The PDK used here is IHP SG13G2 with a modified .lib file: the timing, capacitance and power values were changed, while the .lef, .gds and wire RC files are unchanged. All results below are for the modified .lib, and differ from what the original PDK gives.

<file path="config.mk">
export PLATFORM = ihp-sg13g2
export DESIGN_NAME = pattern_detect_prog
export DESIGN_NICKNAME = d
export VERILOG_FILES = /design/src/rtl/pattern_detect_pkg.sv /design/src/rtl/pattern_detect_prog_sat_counter.sv /design/src/rtl/pattern_detect_prog.sv
export SDC_FILE = /design/constraint.sdc
export NUM_CORES = 1
export LEC_CHECK = 0
export ABC_CLOCK_PERIOD_IN_PS = 2400
export BUFFER_PORTS_ARGS = -buffer_cell sg13g2_buf_2
export CAP_MARGIN = 20
export CORE_UTILIZATION = 25
export CTS_BUF_LIST = sg13g2_buf_8
export DETAILED_ROUTE_END_ITERATION = 8
export LIB_FILES = /design/modified/sg13g2_stdcell_typ_1p20V_25C.lib
export SYNTH_ARGS = -nofsm -noshare
export SYNTH_HDL_FRONTEND = slang
export SYNTH_SLANG_ARGS = --single-unit
</file>
<file path="constraint.sdc">
create_clock -name clk -period 2.4 [get_ports clk]
set_input_delay 0.48 -clock clk [delete_from_list [all_inputs] [get_ports clk]]
set_output_delay 0.48 -clock clk [all_outputs]
set_load 0.1 [all_outputs]
</file>
<file path="src/rtl/pattern_detect_pkg.sv">
// Shared types and helpers for the programmable serial pattern detector.
package pattern_detect_pkg;

   typedef enum logic [1:0] {
      IDLE = 2'd0,
      FILL = 2'd1,
      RUN  = 2'd2
   } state_t;

   // Bits needed to hold a length value in the range 0..max_len.
   function automatic int len_w(input int max_len);
      return $clog2(max_len + 1);
   endfunction

endpackage

</file>
<file path="src/rtl/pattern_detect_prog_sat_counter.sv">
// Saturating up-counter with synchronous clear; clear has priority over increment.
module sat_counter #(
   parameter int W = 16
) (
   input  logic         clk,
   input  logic         rst,
   input  logic         inc,
   input  logic         clr,
   output logic [W-1:0] cnt
);

   // Count register: clear, or step up until all ones and hold there.
   always_ff @(posedge clk or negedge rst) begin
      if (!rst) begin
         cnt <= '0;
      end else if (clr) begin
         cnt <= '0;
      end else if (inc && (cnt != {W{1'b1}})) begin
         cnt <= cnt + 1'b1;
      end
   end

endmodule

</file>
<file path="src/rtl/pattern_detect_prog.sv">
// Programmable serial pattern detector with overlap control and a saturating match counter.
module pattern_detect_prog
   import pattern_detect_pkg::*;
#(
   parameter int MAX_LEN = 8,
   parameter int CNT_W   = 16
) (
   input  logic                          clk,
   input  logic                          rst,
   input  logic                          cfg_wr,
   input  logic [MAX_LEN-1:0]            cfg_pattern,
   input  logic [len_w(MAX_LEN)-1:0]     cfg_len,
   input  logic                          cfg_overlap,
   input  logic                          in_valid,
   input  logic                          in_bit,
   output logic                          match,
   output logic [CNT_W-1:0]              match_count,
   output logic                          cfg_err,
   output logic                          armed
);

   localparam int LW = len_w(MAX_LEN);
   localparam logic [LW-1:0] LEN_MAX = LW'(MAX_LEN);

   state_t               state, state_nxt;
   logic [MAX_LEN-1:0]   hist, hist_nxt;
   logic [LW-1:0]        fill, fill_nxt;
   logic [MAX_LEN-1:0]   pat, pat_nxt;
   logic [LW-1:0]        len, len_nxt;
   logic                 ovl, ovl_nxt;
   logic                 match_nxt, cfg_err_nxt;
   logic                 cnt_inc, cnt_clr;

   logic                 cfg_ok;
   logic [MAX_LEN-1:0]   hist_sh;
   logic [LW-1:0]        fill_inc;
   logic [MAX_LEN-1:0]   len_mask;
   logic                 hit;

   // Candidate history/fill for an accepted bit and the compare against the pattern.
   always_comb begin
      cfg_ok   = (cfg_len != '0) && (cfg_len <= LEN_MAX);
      hist_sh  = {hist[MAX_LEN-2:0], in_bit};
      fill_inc = (fill == LEN_MAX) ? fill : fill + 1'b1;
      len_mask = '0;
      for (int i = 0; i < MAX_LEN; i++) begin
         len_mask[i] = (LW'(i) < len);
      end
      hit = (((hist_sh ^ pat) & len_mask) == '0) && (fill_inc >= len);
   end

   // Next-state logic: configuration writes win over data; data only advances when armed.
   always_comb begin
      state_nxt   = state;
      hist_nxt    = hist;
      fill_nxt    = fill;
      pat_nxt     = pat;
      len_nxt     = len;
      ovl_nxt     = ovl;
      match_nxt   = 1'b0;
      cfg_err_nxt = 1'b0;
      cnt_inc     = 1'b0;
      cnt_clr     = 1'b0;
      if (cfg_wr) begin
         if (cfg_ok) begin
            pat_nxt   = cfg_pattern;
            len_nxt   = cfg_len;
            ovl_nxt   = cfg_overlap;
            hist_nxt  = '0;
            fill_nxt  = '0;
            cnt_clr   = 1'b1;
            state_nxt = FILL;
         end else begin
            cfg_err_nxt = 1'b1;
         end
      end else begin
         case (state)
            IDLE: state_nxt = IDLE;
            FILL, RUN: begin
               if (in_valid) begin
                  hist_nxt = hist_sh;
                  fill_nxt = fill_inc;
                  if (hit) begin
                     match_nxt = 1'b1;
                     cnt_inc   = 1'b1;
                     if (!ovl) fill_nxt = '0;
                  end
                  state_nxt = (fill_nxt >= len) ? RUN : FILL;
               end
            end
            default: state_nxt = IDLE;
         endcase
      end
   end

   // State, configuration and output pulse registers.
   always_ff @(posedge clk or negedge rst) begin
      if (!rst) begin
         state   <= IDLE;
         hist    <= '0;
         fill    <= '0;
         pat     <= '0;
         len     <= '0;
         ovl     <= 1'b0;
         match   <= 1'b0;
         cfg_err <= 1'b0;
      end else begin
         state   <= state_nxt;
         hist    <= hist_nxt;
         fill    <= fill_nxt;
         pat     <= pat_nxt;
         len     <= len_nxt;
         ovl     <= ovl_nxt;
         match   <= match_nxt;
         cfg_err <= cfg_err_nxt;
      end
   end

   assign armed = (state != IDLE);

   sat_counter #(.W(CNT_W)) u_cnt (
      .clk (clk),
      .rst (rst),
      .inc (cnt_inc),
      .clr (cnt_clr),
      .cnt (match_count)
   );

endmodule

</file>
<file path="ihp-sg13g2_excerpts/config.mk">
# Excerpt of ihp-sg13g2/config.mk
# The design's config.mk overrides what is set with ?=.
export DONT_USE_CELLS += \
sg13g2_lgcp_1 \
sg13g2_sighold \
sg13g2_slgcp_1 \
sg13g2_dfrbp_2
export IO_PLACER_V ?= Metal2
export IO_PLACER_H ?= Metal3
export CORE_MARGIN ?= 17.5
export PLACE_DENSITY ?= 0.65
export MIN_ROUTING_LAYER    ?= Metal2
export MAX_ROUTING_LAYER    ?= Metal5
</file>
<file path="ihp-sg13g2_excerpts/tech.lef">
# Excerpt of ihp-sg13g2/lef/sg13g2_tech.lef
LAYER Metal2
  TYPE ROUTING ;
  DIRECTION VERTICAL ;
  PITCH 0.48 ;
  WIDTH 0.20 ;
END Metal2
LAYER Metal3
  TYPE ROUTING ;
  DIRECTION HORIZONTAL ;
  PITCH 0.42 ;
  WIDTH 0.20 ;
END Metal3
LAYER Metal4
  TYPE ROUTING ;
  DIRECTION VERTICAL ;
  PITCH 0.48 ;
  WIDTH 0.20 ;
END Metal4
LAYER Metal5
  TYPE ROUTING ;
  DIRECTION HORIZONTAL ;
  PITCH 0.42 ;
  WIDTH 0.20 ;
END Metal5
# Excerpt of ihp-sg13g2/lef/sg13g2_stdcell.lef
SITE CoreSite
  CLASS CORE ;
  SIZE 0.48 BY 3.78 ;
END CoreSite
</file>
<file path="ihp-sg13g2_excerpts/setRC.tcl">
# Excerpt of ihp-sg13g2/setRC.tcl
# kohm/um and pF/um, for estimates until the routed wires are extracted.
set_layer_rc -layer Metal2 -resistance 2.53519E-03 -capacitance 1.69121E-04
set_layer_rc -layer Metal3 -resistance 1.54329E-03 -capacitance 1.82832E-04
set_layer_rc -layer Metal4 -resistance 6.31424E-04 -capacitance 1.66454E-04
set_layer_rc -layer Metal5 -resistance 6.84051E-04 -capacitance 8.57431E-05
set_wire_rc -signal -resistance 2.07259E-03 -capacitance 1.73072E-04
set_wire_rc -clock -resistance 2.48603E-03 -capacitance 1.44812E-04
</file>
<file path="ihp-sg13g2_excerpts/modified/cells.lib">
/* modified .lib: these are not the original PDK's values */
/* Excerpt of the modified library that the flow read. Cells: for some kinds of gate, the type with
   the most total area after synthesis (run 1). Some cells of the worst setup path after layout (run
   1) are included. Some of that path's arcs have their delay table, with only the index points near
   the path's slews and loads. Further tables are examples, with their first few index points only.
   Everything else is left out. */
/* /design/modified/sg13g2_stdcell_typ_1p20V_25C.lib (modified) */
library (sg13g2_stdcell_typ_1p20V_25C) {
  delay_model : table_lookup;
  capacitive_load_unit (1,pf);
  leakage_power_unit : "1pW";
  time_unit : "1ns";
  voltage_unit : "1V";
  input_threshold_pct_fall : 50;
  input_threshold_pct_rise : 50;
  nom_voltage : 1.2;
  output_threshold_pct_fall : 50;
  output_threshold_pct_rise : 50;
  slew_lower_threshold_pct_fall : 20;
  slew_lower_threshold_pct_rise : 20;
  slew_upper_threshold_pct_fall : 80;
  slew_upper_threshold_pct_rise : 80;
  power_lut_template (POWER_7x7ds1) {
    variable_1 : input_transition_time;
    variable_2 : total_output_net_capacitance;
  }
  lu_table_template (TIMING_DELAY_7x7ds1) {
    variable_1 : input_net_transition;
    variable_2 : total_output_net_capacitance;
  }
  power_lut_template (passive_POWER_7x1ds1) {
    variable_1 : input_transition_time;
  }
  cell (sg13g2_a21o_1) {
    area : 12.7008;
    cell_leakage_power : 117.139;
    pin (X) {
      direction : "output";
      function : "((A1*A2)+B1)";
      max_capacitance : 0.3;
      timing () {
        related_pin : "A1";
        timing_sense : positive_unate;
        timing_type : combinational;
        cell_rise (TIMING_DELAY_7x7ds1) {
          index_1 ("0.0186, 0.0966, 0.174");
          index_2 ("0.001, 0.0234");
          values ( \
            "0.0880379, 0.165091", \
            "0.127141, 0.20433", \
            "0.154853, 0.233267" \
          );
        }
      }
    }
    pin (A1) {
      direction : "input";
      capacitance : 0.00230994;
      rise_capacitance : 0.00230348;
      fall_capacitance : 0.00231641;
    }
    pin (A2) {
      direction : "input";
      capacitance : 0.00238624;
      rise_capacitance : 0.00242368;
      fall_capacitance : 0.00234879;
    }
    pin (B1) {
      direction : "input";
      capacitance : 0.00223689;
      rise_capacitance : 0.00229157;
      fall_capacitance : 0.00218221;
    }
  }
  cell (sg13g2_and2_1) {
    area : 9.072;
    cell_leakage_power : 74.3094;
    pin (X) {
      direction : "output";
      function : "(A*B)";
      max_capacitance : 0.3;
      timing () {
        related_pin : "A";
        timing_sense : positive_unate;
        timing_type : combinational;
        cell_rise (TIMING_DELAY_7x7ds1) {
          index_1 ("0.0186, 0.0966");
          index_2 ("0.001, 0.0234");
          values ( \
            "0.0841978, 0.171554", \
            "0.125079, 0.213671" \
          );
        }
      }
    }
    pin (A) {
      direction : "input";
      capacitance : 0.00287309;
      rise_capacitance : 0.00287514;
      fall_capacitance : 0.00287104;
    }
    pin (B) {
      direction : "input";
      capacitance : 0.00286582;
      rise_capacitance : 0.00292613;
      fall_capacitance : 0.0028055;
    }
  }
  cell (sg13g2_buf_2) {
    area : 9.072;
    pin (X) {
      direction : "output";
      function : "A";
      max_capacitance : 0.6;
      timing () {
        related_pin : "A";
        timing_sense : positive_unate;
        timing_type : combinational;
        cell_rise (TIMING_DELAY_7x7ds1) {
          index_1 ("0.174, 0.3294");
          index_2 ("0.001, 0.0468");
          values ( \
            "0.17189, 0.278026", \
            "0.223076, 0.335387" \
          );
        }
      }
    }
    pin (A) {
      direction : "input";
      capacitance : 0.00267165;
      rise_capacitance : 0.00271626;
      fall_capacitance : 0.00262703;
    }
  }
  cell (sg13g2_buf_4) {
    area : 14.5152;
    cell_leakage_power : 226.027;
    pin (X) {
      direction : "output";
      function : "A";
      max_capacitance : 1.2;
    }
    pin (A) {
      direction : "input";
      capacitance : 0.00377619;
      rise_capacitance : 0.00393638;
      fall_capacitance : 0.00361601;
    }
  }
  cell (sg13g2_dfrbpq_1) {
    area : 48.9888;
    cell_leakage_power : 250.153;
    pin (Q) {
      direction : "output";
      function : "IQ";
      max_capacitance : 0.3;
      timing () {
        related_pin : "CLK";
        timing_sense : non_unate;
        timing_type : rising_edge;
        cell_rise (TIMING_DELAY_7x7ds1) {
          index_1 ("0.0186, 0.0966");
          index_2 ("0.001, 0.0234");
          values ( \
            "0.211021, 0.299101", \
            "0.261742, 0.350598" \
          );
        }
      }
    }
    pin (CLK) {
      direction : "input";
      capacitance : 0.00318513;
      rise_capacitance : 0.00341475;
      fall_capacitance : 0.00291724;
      internal_power () {
        rise_power (passive_POWER_7x1ds1) {
          index_1 ("0.0186, 0.0966, 0.174");
          values ( \
            "0.012041, 0.0116199, 0.0116487" \
          );
        }
      }
    }
    pin (D) {
      direction : "input";
      capacitance : 0.00163256;
      rise_capacitance : 0.00162096;
      fall_capacitance : 0.00164418;
    }
    pin (RESET_B) {
      direction : "input";
      capacitance : 0.00584966;
      rise_capacitance : 0.00586108;
      fall_capacitance : 0.00584014;
    }
    ff (IQ,IQN) {
      clear : "RESET_B'";
      clocked_on : "CLK";
      next_state : "D";
    }
  }
  cell (sg13g2_inv_1) {
    area : 5.4432;
    cell_leakage_power : 42.2121;
    pin (Y) {
      direction : "output";
      function : "!(A)";
      max_capacitance : 0.3;
      timing () {
        related_pin : "A";
        timing_sense : negative_unate;
        timing_type : combinational;
        cell_rise (TIMING_DELAY_7x7ds1) {
          index_1 ("0.0186, 0.0966");
          index_2 ("0.001, 0.0234");
          values ( \
            "0.0363995, 0.150268", \
            "0.0705051, 0.225461" \
          );
        }
      }
    }
    pin (A) {
      direction : "input";
      capacitance : 0.0029248;
      rise_capacitance : 0.00297758;
      fall_capacitance : 0.00287202;
    }
  }
  cell (sg13g2_mux2_1) {
    area : 18.144;
    cell_leakage_power : 105.926;
    pin (X) {
      direction : "output";
      function : "(!S*A0)+(S*A1)";
      max_capacitance : 0.3;
      timing () {
        related_pin : "A0";
        timing_sense : positive_unate;
        timing_type : combinational;
        cell_rise (TIMING_DELAY_7x7ds1) {
          index_1 ("0.0186, 0.0966");
          index_2 ("0.001, 0.0234");
          values ( \
            "0.0839835, 0.159055", \
            "0.121735, 0.19716" \
          );
        }
      }
      internal_power () {
        related_pin : "S";
        rise_power (POWER_7x7ds1) {
          index_1 ("0.0186, 0.0966, 0.174");
          index_2 ("0.001, 0.0234");
          values ( \
            "0.00943984, 0.00983566", \
            "0.00934485, 0.0097206", \
            "0.0093124, 0.00961452" \
          );
        }
      }
    }
    pin (A0) {
      direction : "input";
      capacitance : 0.00291958;
      rise_capacitance : 0.00296416;
      fall_capacitance : 0.00287498;
    }
    pin (A1) {
      direction : "input";
      capacitance : 0.00302884;
      rise_capacitance : 0.00307325;
      fall_capacitance : 0.00298444;
    }
    pin (S) {
      direction : "input";
      capacitance : 0.00530283;
      rise_capacitance : 0.00535142;
      fall_capacitance : 0.00525423;
    }
  }
  cell (sg13g2_nand2b_1) {
    area : 9.072;
    pin (Y) {
      direction : "output";
      function : "!(!A_N*B)";
      max_capacitance : 0.3;
      timing () {
        related_pin : "B";
        timing_sense : negative_unate;
        timing_type : combinational;
        cell_rise (TIMING_DELAY_7x7ds1) {
          index_1 ("0.0966, 0.174");
          index_2 ("0.001, 0.0234");
          values ( \
            "0.0669942, 0.1713", \
            "0.0847017, 0.215653" \
          );
        }
      }
    }
    pin (A_N) {
      direction : "input";
      capacitance : 0.00186101;
      rise_capacitance : 0.00188584;
      fall_capacitance : 0.00183618;
    }
    pin (B) {
      direction : "input";
      capacitance : 0.00251106;
      rise_capacitance : 0.00260928;
      fall_capacitance : 0.00241284;
    }
  }
  cell (sg13g2_nand3_1) {
    area : 9.072;
    cell_leakage_power : 43.5924;
    pin (Y) {
      direction : "output";
      function : "!(A*B*C)";
      max_capacitance : 0.3;
    }
    pin (A) {
      direction : "input";
      capacitance : 0.00239021;
      rise_capacitance : 0.00242006;
      fall_capacitance : 0.00236035;
    }
    pin (B) {
      direction : "input";
      capacitance : 0.00249788;
      rise_capacitance : 0.00258538;
      fall_capacitance : 0.00241038;
    }
    pin (C) {
      direction : "input";
      capacitance : 0.00247271;
      rise_capacitance : 0.00257321;
      fall_capacitance : 0.00237221;
    }
  }
  cell (sg13g2_nor2_1) {
    area : 7.2576;
    cell_leakage_power : 36.4863;
    pin (Y) {
      direction : "output";
      function : "!(A+B)";
      max_capacitance : 0.3;
    }
    pin (A) {
      direction : "input";
      capacitance : 0.00291905;
      rise_capacitance : 0.00289169;
      fall_capacitance : 0.00294641;
    }
    pin (B) {
      direction : "input";
      capacitance : 0.0028023;
      rise_capacitance : 0.00287306;
      fall_capacitance : 0.00273153;
    }
  }
  cell (sg13g2_nor3_2) {
    area : 16.3296;
    pin (Y) {
      direction : "output";
      function : "!(A+B+C)";
      max_capacitance : 0.6;
      timing () {
        related_pin : "B";
        timing_sense : negative_unate;
        timing_type : combinational;
        cell_rise (TIMING_DELAY_7x7ds1) {
          index_1 ("0.0966, 0.174, 0.3294");
          index_2 ("0.001, 0.0468, 0.078");
          values ( \
            "0.0919209, 0.307443, 0.449368", \
            "0.106919, 0.334415, 0.476612", \
            "0.125472, 0.385916, 0.531592" \
          );
        }
      }
    }
    pin (A) {
      direction : "input";
      capacitance : 0.0055293;
      rise_capacitance : 0.00546615;
      fall_capacitance : 0.00559245;
    }
    pin (B) {
      direction : "input";
      capacitance : 0.00552173;
      rise_capacitance : 0.00552014;
      fall_capacitance : 0.0055233;
    }
    pin (C) {
      direction : "input";
      capacitance : 0.00534898;
      rise_capacitance : 0.00551342;
      fall_capacitance : 0.00518452;
    }
  }
  cell (sg13g2_o21ai_1) {
    area : 9.072;
    cell_leakage_power : 56.988;
    pin (Y) {
      direction : "output";
      function : "!((A1+A2)*B1)";
      max_capacitance : 0.3;
      timing () {
        related_pin : "A2";
        timing_sense : negative_unate;
        timing_type : combinational;
        cell_rise (TIMING_DELAY_7x7ds1) {
          index_1 ("0.0186, 0.0966, 0.174, 0.3294");
          index_2 ("0.001, 0.0234");
          values ( \
            "0.112874, 0.417583", \
            "0.169642, 0.486345", \
            "0.209486, 0.553514", \
            "0.266969, 0.67838" \
          );
        }
      }
      internal_power () {
        related_pin : "B1";
        rise_power (POWER_7x7ds1) {
          index_1 ("0.0186, 0.0966");
          index_2 ("0.001, 0.0234");
          values ( \
            "0.00239933, 0.00312693", \
            "0.00218205, 0.00279254" \
          );
        }
      }
    }
    pin (A1) {
      direction : "input";
      capacitance : 0.0032704;
      rise_capacitance : 0.00336025;
      fall_capacitance : 0.00318055;
    }
    pin (A2) {
      direction : "input";
      capacitance : 0.00324038;
      rise_capacitance : 0.00342171;
      fall_capacitance : 0.00305905;
    }
    pin (B1) {
      direction : "input";
      capacitance : 0.00311334;
      rise_capacitance : 0.00320063;
      fall_capacitance : 0.00302605;
    }
  }
  cell (sg13g2_or2_1) {
    area : 9.072;
    cell_leakage_power : 51.7028;
    pin (X) {
      direction : "output";
      function : "(A+B)";
      max_capacitance : 0.3;
      timing () {
        related_pin : "A";
        timing_sense : positive_unate;
        timing_type : combinational;
        cell_rise (TIMING_DELAY_7x7ds1) {
          index_1 ("0.0186, 0.0966");
          index_2 ("0.001, 0.0234, 0.039");
          values ( \
            "0.0721494, 0.156596, 0.212191", \
            "0.119719, 0.204836, 0.260498" \
          );
        }
      }
    }
    pin (A) {
      direction : "input";
      capacitance : 0.00281437;
      rise_capacitance : 0.0028036;
      fall_capacitance : 0.00282514;
    }
    pin (B) {
      direction : "input";
      capacitance : 0.00261872;
      rise_capacitance : 0.00267781;
      fall_capacitance : 0.00255961;
    }
  }
  cell (sg13g2_xnor2_1) {
    area : 14.5152;
    cell_leakage_power : 126.599;
    pin (Y) {
      direction : "output";
      function : "!(A^B)";
      max_capacitance : 0.3;
      timing () {
        related_pin : "A";
        timing_sense : non_unate;
        timing_type : combinational;
        cell_rise (TIMING_DELAY_7x7ds1) {
          index_1 ("0.0186, 0.0966");
          index_2 ("0.001, 0.0234");
          values ( \
            "0.102265, 0.35046", \
            "0.154043, 0.410936" \
          );
        }
      }
    }
    pin (A) {
      direction : "input";
      capacitance : 0.00517205;
      rise_capacitance : 0.00520258;
      fall_capacitance : 0.00514151;
    }
    pin (B) {
      direction : "input";
      capacitance : 0.00468125;
      rise_capacitance : 0.00470084;
      fall_capacitance : 0.00466165;
    }
  }
}
</file>
(results with the modified .lib)
# Word-level counts from Yosys, hierarchy flattened

Index checks and enable logic that the tools add are counted.

Bits in registers: 44
Input port bits: 18
Output and inout bits: 19
Logic and storage cells: 72

Add/subtract/negate cells: 2
Magnitude comparators: 11
Eq/ne operators: 6
Mux-type cells: 29
Bitwise operators: 2
Reduce and logical (&&, ||, !) cells: 13

Operators by type and width:

| cell                                                       | count |
|---|---|
| 2-to-1 mux 4 bit                                           | 10 |
| 2-to-1 mux 16 bit                                          | 2 |
| 2-to-1 mux 7 bit                                           | 4 |
| adder 16 x 1 -> 16 bit (second input constant)             | 1 |
| less-than comparator 3 x 4 -> 1 bit (first input constant) | 4 |
| inequality test 16 bit (second input constant)             | 1 |
| 2-to-1 mux 2 bit                                           | 5 |
| bitwise AND 8 bit                                          | 1 |
| greater-or-equal comparator 4 bit                          | 2 |
| zero test 8 bit                                            | 1 |
| less-than comparator 1 x 4 -> 1 bit (first input constant) | 2 |
| less-than comparator 2 x 4 -> 1 bit (first input constant) | 2 |
| 2-to-1 mux 1 bit                                           | 8 |
| nonzero test 2 bit                                         | 4 |
| bitwise XOR 8 bit                                          | 1 |
| adder 4 x 1 -> 4 bit (second input constant)               | 1 |
| == test 4 bit (second input constant)                      | 1 |
| less-or-equal comparator 4 bit (second input constant)     | 1 |
| AND reduction 2 bit                                        | 2 |
| nonzero test 4 bit                                         | 1 |
| logical AND 1 bit                                          | 3 |
| inequality test 3 bit (second input constant)              | 1 |
| AND reduction 3 bit                                        | 1 |
| == test 2 x 1 -> 1 bit (second input constant)             | 1 |
| 3 further kinds                                            | 3 |

# Depth between registers and ports, before layout

Gate-level depths: netlist (run 1).

Depth in word-level cells: 13
Gate-level depth with buffers: 10
Depth with buffers taken out: 7

# Modules after synthesis

Synthesis (run 1) repeated with hierarchy kept, for this count alone.

Cell total of the unflattened synthesis: 260
Area total of the unflattened synthesis: 4263.7 µm²

By module, submodules not included:

| module              | times used | cells each | area each (µm²) | sequential area each (µm²) |
|---|---|---|---|---|
| pattern_detect_prog | 1          | 171        | 2797.6          | 1371.7 |
| sat_counter         | 1          | 89         | 1466.0          | 783.8 |

# Least setup slack after synthesis (run 1)

OpenSTA, ideal clock, no wires.

Kind: reg2reg
Start point: reg u_cnt.cnt[0]
End point: reg u_cnt.cnt[13]
Setup time: 0.167 ns
Arrival time: 2.156 ns
Data required time: 2.233 ns
Path slack: 0.077 ns
Stages on the path, launching flop included: 9
Path buffers: 1
Period minus slack after synthesis: 2.323 ns
Cell sequence: dfrbpq_1 -> nand4_1 -> nor4_1 -> a21oi_1 -> nand3_1 -> nor3_2 -> buf_8 -> nand3_1 -> mux2_1

Word-level cells in the longest chain between the ends: 3
Elaborated cells between the ends (all ways): 6
Those cells by class: 1 x add/sub; 1 x eq/ne; 2 x mux; 2 x reduce/logical

Ends and longest elaborated chain:

| item                                                                    | RTL line                                                                     | source |
|---|---|---|
| start, declared                                                         | pattern_detect_prog_sat_counter.sv:9                                         | `output logic [W-1:0] cnt` |
| start signal, assigned                                                  | pattern_detect_prog_sat_counter.sv:19                                        | `cnt <= cnt + 1'b1;` |
| adder 16 x 1 -> 16 bit / inequality test 16 bit (equally long branches) | pattern_detect_prog_sat_counter.sv:19, pattern_detect_prog_sat_counter.sv:18 |  |
| 2-to-1 mux 16 bit / logical AND 1 bit (equally long branches)           | pattern_detect_prog_sat_counter.sv:18                                        | `end else if (inc && (cnt != {W{1'b1}})) begin` |
| 2-to-1 mux 16 bit / nonzero test 2 bit (equally long branches)          | --                                                                           |  |

Several ways; a longest one is shown, not always the timed one. The select of a mux whose other input is x is not followed.
A chain may end at the register's enable or synchronous reset.

# Final worst setup path (run 1)

Start point: reg hist[3]
End point: reg u_cnt.cnt[8]

Word-level cells in the longest chain between the ends: 10

Ends and longest elaborated chain:

| item                                | RTL line                              | source |
|---|---|---|
| start, declared                     | pattern_detect_prog.sv:26             | `logic [MAX_LEN-1:0] hist, hist_nxt;` |
| start signal, assigned              | pattern_detect_prog.sv:109            | `hist <= hist_nxt;` |
| bitwise XOR 8 bit                   | pattern_detect_prog.sv:49             | `hit = (((hist_sh ^ pat) & len_mask) == '0) && (fill_inc >= len);` |
| bitwise AND 8 bit                   | pattern_detect_prog.sv:49             |  |
| zero test 8 bit                     | pattern_detect_prog.sv:49             |  |
| logical AND 1 bit                   | pattern_detect_prog.sv:49             |  |
| 2-to-1 mux 1 bit                    | pattern_detect_prog.sv:83             | `if (hit) begin` |
| 2-to-1 mux 1 bit                    | pattern_detect_prog.sv:80             | `if (in_valid) begin` |
| 2-to-1 mux 1 bit                    | pattern_detect_prog.sv:77             | `case (state)` |
| 2-to-1 mux 1 bit                    | pattern_detect_prog.sv:64             | `if (cfg_wr) begin` |
| logical AND 1 bit                   | pattern_detect_prog_sat_counter.sv:18 |  |
| nonzero test 2 bit (no source line) | --                                    |  |

No other way between the ends.

# Use of the excerpt's cells after synthesis (run 1)

Cells by type:

| library cell                  | count | area of all instances (µm²) |
|---|---|---|
| dfrbpq_1                      | 44    | 2155.5 |
| mux2_1                        | 14    | 254.0 |
| o21ai_1                       | 26    | 235.9 |
| nand3_1                       | 20    | 181.4 |
| nor2_1                        | 23    | 166.9 |
| a21o_1                        | 11    | 139.7 |
| inv_1                         | 24    | 130.6 |
| xnor2_1                       | 8     | 116.1 |
| nand2b_1                      | 10    | 90.7 |
| and2_1                        | 9     | 81.6 |
| buf_4                         | 4     | 58.1 |
| buf_2                         | 3     | 27.2 |
| or2_1                         | 2     | 18.1 |
| nor3_2                        | 1     | 16.3 |
| types not in the excerpt (16) | 92    | 946.8 |
| total                         | 291   | 4619.2 |

# Worst setup path after layout (run 1), arc by arc

Loads are pin plus wire capacitance. Wire resistance can move a delay away from a plain table lookup.

Kind: reg2reg
Launch clock arrival: 0.2752 ns

Arc by arc:

| library cell | timing arc | edges        | wire delay to the input (ns) | input transition (ns) | load (pF) | arc delay (ns) | output arrival (ns) |
|---|---|---|---|---|---|---|---|
| dfrbpq_1     | CLK to Q   | rise to rise | 0.0000                       | 0.0467                | 0.0125    | 0.2747         | 0.5500 |
| xnor2_1      | A to Y     | rise to rise | 0.0001                       | 0.0807                | 0.0117    | 0.2649         | 0.8149 |
| o21ai_1      | B1 to Y    | rise to fall | 0.0002                       | 0.2383                | 0.0042    | 0.1736         | 0.9888 |
| o21ai_1      | A2 to Y    | fall to rise | 0.0000                       | 0.1357                | 0.0073    | 0.2824         | 1.2712 |
| nand3_1      | C to Y     | rise to fall | 0.0001                       | 0.2361                | 0.0193    | 0.3056         | 1.5769 |
| nor3_2       | B to Y     | fall to rise | 0.0004                       | 0.2472                | 0.0291    | 0.2646         | 1.8419 |
| buf_2        | A to X     | rise to rise | 0.0004                       | 0.2462                | 0.0168    | 0.2332         | 2.0755 |
| nand4_1      | D to Y     | rise to fall | 0.0001                       | 0.0758                | 0.0041    | 0.1624         | 2.2380 |
| nand2b_1     | B to Y     | fall to rise | 0.0000                       | 0.1417                | 0.0045    | 0.0959         | 2.3339 |

Arrival time: 2.3340 ns
Data required time: 2.5048 ns
Path slack: 0.1708 ns

(results with the modified .lib)
==> results of run 1 <==
-- logic make-up (layout without fill, tap and decap cells) --
logic type	Yosys count	in the layout	synth area share [%]
AO/OA/AOI/OAI	67	67	15.3
AND/OR/NAND/NOR	116	116	22.5
flip-flops	44	44	46.7
buffers and inverters	37	112	5.97
XOR/XNOR	13	13	4.09
multiplexers	14	14	5.50
-- worst max-delay path: cells and delay by family, from the launching register on --
family                 cells  cell delay [ns]
AND/OR/NAND/NOR            4             0.83
flip-flops                 1             0.27
XOR/XNOR                   1             0.26
AO/OA/AOI/OAI              2             0.45
buffers and inverters      1             0.23
-- synthesized netlist by cell type (3+ instances only) --
library cell	number	area share [%]
sg13g2_nor2_1	23	3.6
sg13g2_buf_1	5	0.79
sg13g2_and2_1	9	1.8
sg13g2_nand4_1	5	1.2
sg13g2_nor2b_1	5	0.98
sg13g2_nor4_1	6	1.4
sg13g2_buf_2	3	0.59
sg13g2_nand2b_1	10	2.0
sg13g2_inv_1	24	2.8
sg13g2_a22oi_1	8	1.9
sg13g2_nand3_1	20	3.9
sg13g2_a221oi_1	8	2.5
sg13g2_a21oi_1	14	2.7
sg13g2_xnor2_1	8	2.5
sg13g2_o21ai_1	26	5.1
sg13g2_dfrbpq_1	44	47
sg13g2_xor2_1	5	1.6
sg13g2_nand2_1	20	3.1
sg13g2_buf_4	4	1.3
sg13g2_nor3_1	9	1.8
sg13g2_mux2_1	14	5.5
sg13g2_a21o_1	11	3.0
-- repair_timing --
item,CTS,global route
resized for setup,0,1
setup buffers,0,2
endpoints found under the hold margin,0,0
endpoints found under the setup margin,0,4
hold buffers,0,0
-- flip-flops by register name, indices dropped and copies added, names as in the netlist, 2 cells and up --
signal,count
fill,4
hist,7
state,2
pat,8
u_cnt.cnt,16
len,4
-- metrics by stage --
| stage | instances | power (mW) | setup slack [ns] | hold WS [ns] |
|---|---|---|---|---|
| finish | 366 | 2.27 | 0.171 | 0.424 |
| global route | 366 | 2.38 | 0.0130 | 0.420 |
| CTS | 364 | 2.28 | 0.144 | 0.427 |
| detailed placement | 351 | 1.75 | 0.122 | 0.416 |
| global placement | 351 | 1.74 | 0.171 | 0.410 |
| floorplan | 291 | 1.62 | 0.0770 | 0.392 |
-- final cells by class --
cell class	instances	area, sq um
fillers	1206	12600
multi-input cells	210	2190
flip-flops and latches	44	2160
repair buffers	75	648
clock buffers	9	212
inverters	24	131
clock inverters	4	21.8
-- power breakdown --
group / total, mW / internal (mW) / switching (mW)
clock: 0.531 / 0.329 / 0.201
combinational: 0.471 / 0.208 / 0.263
sequential: 1.27 / 1.20 / 0.0661
-- path summary, 6_finish.rpt --
check / startpoint / end / slack, ns
min in group asynchronous: rst / u_cnt.cnt[1]$_DFFE_PN0P_ / 0.79
setup reg to reg: hist[3]$_DFFE_PN0P_ / u_cnt.cnt[8]$_DFFE_PN0P_ / 0.17
setup / recovery: hist[3]$_DFFE_PN0P_ / u_cnt.cnt[8]$_DFFE_PN0P_ / 0.17
hold reg to reg: pat[0]$_DFFE_PN0P_ / pat[0]$_DFFE_PN0P_ / 0.42
max in group asynchronous: rst / pat[3]$_DFFE_PN0P_ / 1.21
hold / removal: pat[0]$_DFFE_PN0P_ / pat[0]$_DFFE_PN0P_ / 0.42
-- layer usage --
metal / vias up / wire [microns]
Metal1: 1208 / -
Metal2: 1074 / 5130
Metal4: 0 / 165
Metal3: 44 / 4040
Metal5: - / 0
==> flow_summary.toml, run 1 <==
[outcome]
run_status = "finished, final reports clean"

[floorplan]
die-width_microns = 171
core.rowCount = 35
start_util_pct = 25.8
die_span_y_microns = 171
die_area_sq_um = 29200
core_sq_um = 17900
floorplan.io_pins = 37
n_tap_cell = 0

[timing]
fin_tns_setup_ns = 0
finalHoldViolCount = 0
relSlewSlack_pct = 80.4
worst_clock_skew_ns = 0.00480
final-setup-viol-count = 0
maxClockFrequency_ghz = 0.449
tightestPinTransition_ns = 0.490
period_minus_slack_ns = 2.23
drv_fanout = 0
period_share_pct = 92.9
report.final.slew_viol_count = 0
grt_setup_unrepaired = "no"

[synthesis]
yosys.cell_types.count = 30
dominantRegCellSynth = "sg13g2_dfrbpq_1"
postSynthNetCount = 309
post_synth.cell_area_avg_sq_um = 15.9
ys_seq_elements = 44
synthesis.instances = 291
synthesis.yosys.warnings = 1
synth.yosys.seq_area_share_pct = 46.7
netlist_area_before_placement_sq_um = 4620

[cells_and_area]
layout.cells.most_common = "sg13g2_dfrbpq_1"
finalInstanceArea_sq_um = 5360
postLayoutCoreUtil_pct = 29.9
area_delta_synth_final_pct = 15.9
num_antenna_cells = 0
final_layout_size_suffix_gt1_share_pct = 14.8
mostFrequentLayoutCells = "sg13g2_dfrbpq_1, sg13g2_buf_2, sg13g2_buf_1"
net_total_in_the_final_layout = 382

[worst_setup_path]
critical_path_required_ns = 2.50
critical_path.slowest_cell = "sg13g2_nand3_1"
worstPathMaxFanout = 7
crit_top_cell = "sg13g2_o21ai_1"
critical_path.max_stage_delay_ns = 0.31
timing_worst_setup_path_type = "reg2reg"
worst_setup_path_end_kind = "flop"
crit_path_cell_trace = "xnor2_1 > o21ai_1 > o21ai_1 > nand3_1 > nor3_2 > buf_2 > nand4_1 > nand2b_1"
crit_arrival_ns = 2.33
reg2regPathDepth = 8
start_kind = "flop"

[clock_tree]
worst_skew_pair.late_latency_ns = 0.28
cts_tree = "built"
clk_pin_slew_worst_paths_ns = 0.05
numCtsBuffers = 9
cts.sink_count = 44
library_cell_used_as_clock_root_buffer = "sg13g2_buf_8"
htree_num_levels = 3
clockBufferDepth = 2

[pwr]
power_density_nw_per_um2 = 424
leakage_nw = 326
worst_ir_drop_vdd_mv = 3.62

[job]
cap_viol_max_count = 0

[route]
route.vias.total = 2326
post-route-drc-count = 0
first_pass_iters = 4
routed_wl_mm = 9.34
drt_iter0_markers = 106
wire_per_inst_microns = 25.5
postRouteAntennaNets = 0
vias_per_inst = 6.36

[min_path]
timing.hold.worst_path_depth = 1
hp-class = "reg2reg"

[global_routing]
grt.metal4_usage_pct = 0.0469
grt-busiest-layer = "Metal2"
global_route.usage.metal3_pct = 7.18
grt_first_pass_wirelength_mm = 15.1
maximum_number_of_pins_on_one_net_before_global_route_repair = 9
grt_pass1_vias = 2365
grt-ovfl-total = 0
use_metal2_pct = 11.7
grt_antenna_before_repair = 0
global_route.usage.total_pct = 4.62

[placement]
place.gp.congestion = 0.495
placement.cell_area_sq_um = 5110
dp_hpwl_mm = 7.36
io_buffers = 36
(Power assumes the default switching activity.)
==> run 2, diff against run 1 <==
--- a/config.mk
+++ b/config.mk
@@ -12,6 +12,7 @@
 export CTS_BUF_LIST = sg13g2_buf_8
 export DETAILED_ROUTE_END_ITERATION = 8
 export LIB_FILES = /design/modified/sg13g2_stdcell_typ_1p20V_25C.lib
+export REMOVE_ABC_BUFFERS = 1
 export SYNTH_ARGS = -nofsm -noshare
 export SYNTH_HDL_FRONTEND = slang
 export SYNTH_SLANG_ARGS = --single-unit
(results with the modified .lib)
==> flow_summary.toml, run 2 (synthesized netlist as in run 1, its figures left out) <==
[worst_setup_path]
path_buf_inv = 2
critical_path.slowest_cell = "sg13g2_dfrbpq_1"
worst_r2r_endpoint = "u_cnt.cnt[4]$_DFFE_PN0P_"
crit_path_cell_trace = "buf_1 > nand3_1 > nand2_1 > a221oi_1 > nand3_1 > buf_1 > nor4_1 > xnor2_1 > nor2_1"
start_kind = "flop"
worst-path-stages = 9
crit_path_start = "fill[1]$_DFFE_PN0P_"
reg2regPathDepth = 9
crit_end = "u_cnt.cnt[4]$_DFFE_PN0P_"
worstPathMaxFanout = 6
worst_setup_path_end_kind = "flop"
critical_path_required_ns = 2.52
timing_worst_setup_path_type = "reg2reg"
flop2flop_setup_slack_ns = 0.18
rr_startpoint = "fill[1]$_DFFE_PN0P_"
critical_path.max_stage_delay_ns = 0.30
cp_top_family = "simple AND/OR/NAND/NOR gates"
crit_arrival_ns = 2.34

[timing]
hold_ws_ns = 0.425
period_share_pct = 92.5
tightestPinTransition_ns = 0.370
fin_tns_setup_ns = 0
finalHoldViolCount = 0
drv_fanout = 0
report.final.slew_viol_count = 0
worst_clock_skew_ns = 0.00784
maxClockFrequency_ghz = 0.450
grt_setup_unrepaired = "no"
final-setup-viol-count = 0
relSlewSlack_pct = 85.2
period_minus_slack_ns = 2.22

[placement]
io_buffers = 36
place.detailed.instances = 347
dp_hpwl_mm = 7.21
place.gp.congestion = 0.487

[floorplan]
core.rowCount = 35
floorplan.io_pins = 37
core_sq_um = 17900
start_util_pct = 25.8
die-width_microns = 171
die_area_sq_um = 29200
n_tap_cell = 0
die_span_y_microns = 171

[pwr]
power_density_nw_per_um2 = 424
leakage_nw = 325
worst_ir_drop_vdd_mv = 3.64
total_power_mw = 2.26

[clock_tree]
postCtsHoldBufs = 0
postCtsResizedCells = 0
library_cell_used_as_clock_root_buffer = "sg13g2_buf_8"
worst_skew_pair.late_latency_ns = 0.27
htree_num_levels = 3
clockBufferDepth = 2
cts_tree = "built"
clk_pin_slew_worst_paths_ns = 0.05
cts.sink_count = 44
numCtsBuffers = 9

[cells_and_area]
largest_register_ff_count = 16
multi_input_comb_area_sq_um = 2190
finish.cell_count_without_fillers = 364
largest_register = "u_cnt.cnt"
layout.cells.most_common = "sg13g2_dfrbpq_1"
area_delta_synth_final_pct = 15.6
mostFrequentLayoutCells = "sg13g2_dfrbpq_1, sg13g2_buf_2, sg13g2_buf_1"
final.fill_count = 1223
reg_top3 = "u_cnt.cnt (16), pat (8), hist (7)"
postLayoutCoreUtil_pct = 29.8
final_layout_size_suffix_gt1_share_pct = 14.3
num_antenna_cells = 0
area.sequential_sq_um = 2160
net_total_in_the_final_layout = 380

[route]
routed_wl_mm = 8.98
route.vias.total = 2250
post-route-drc-count = 0
first_pass_iters = 4
postRouteAntennaNets = 0
drt_iter0_markers = 102
vias_per_inst = 6.18
wire_per_inst_microns = 24.7

[job]
cap_viol_max_count = 0

[outcome]
run_status = "finished, final reports clean"

[global_routing]
maximum_number_of_pins_on_one_net_before_global_route_repair = 9
grt_pass1_vias = 2325
grt_first_pass_wirelength_mm = 14.5
grt_antenna_before_repair = 0
global_route.usage.total_pct = 4.32
grt-ovfl-total = 0

[min_path]
hp-class = "reg2reg"
run 2: worst min-delay path by stage:
stage,startpoint,to,cells after the start
after CTS,cfg_pattern[2],pat[2]$_DFFE_PN0P_,2
after global placement,pat[0]$_DFFE_PN0P_,pat[0]$_DFFE_PN0P_,1
after detailed placement,pat[2]$_DFFE_PN0P_,pat[2]$_DFFE_PN0P_,1
final,pat[2]$_DFFE_PN0P_,pat[2]$_DFFE_PN0P_,1
after floorplan,pat[0]$_DFFE_PN0P_,pat[0]$_DFFE_PN0P_,1
after global routing,cfg_pattern[2],pat[2]$_DFFE_PN0P_,2
run 2: cell type report:
| type | count | share of cell area [%] |
|---|---|---|
| repair buffers | 73 | 11.8 |
| multi-input cells | 210 | 41.0 |
| inverters | 24 | 2.45 |
| flip-flops and latches | 44 | 40.4 |
| clock buffers | 9 | 3.98 |
| clock inverters | 4 | 0.408 |
run 2: per-stage QoR:
stage | worst slack, ns | cell area, sq um
floorplan | -0.151 | 4470
global placement | 0.224 | 5070
detailed placement | 0.0775 | 5070
CTS | 0.199 | 5310
global route | 0.00147 | 5340
finish | 0.180 | 5340
run 2: timing repair:
item                                   in CTS  in global routing
endpoints found under the hold margin       0                  0
setup endpoints to repair                   0                  4
setup buffers                               0                  4
run 2: worst reg2reg max path: stages (launching register included):
cell and delay, ns:
sg13g2_dfrbpq_1 0.30, sg13g2_buf_1 0.19, sg13g2_nand3_1 0.14, sg13g2_nand2_1 0.14
sg13g2_a221oi_1 0.23, sg13g2_nand3_1 0.23, sg13g2_buf_1 0.19, sg13g2_nor4_1 0.27
sg13g2_xnor2_1 0.30, sg13g2_nor2_1 0.07
run 2: power breakdown:
part           internal [mW]  switching (mW)
clock network          0.330           0.205
registers               1.20          0.0634
logic                  0.203           0.259
total                   1.74           0.528
run 2: per-layer routing:
metal	global-route usage [%]	wire, microns	part of all wire [%]	vias up
Metal3	7.09	4140	46	26
Metal1	-	-	-	1204
Metal5	0	0	0	-
Metal2	10.5	4700	52	1020
Metal4	0	138	1.5	0
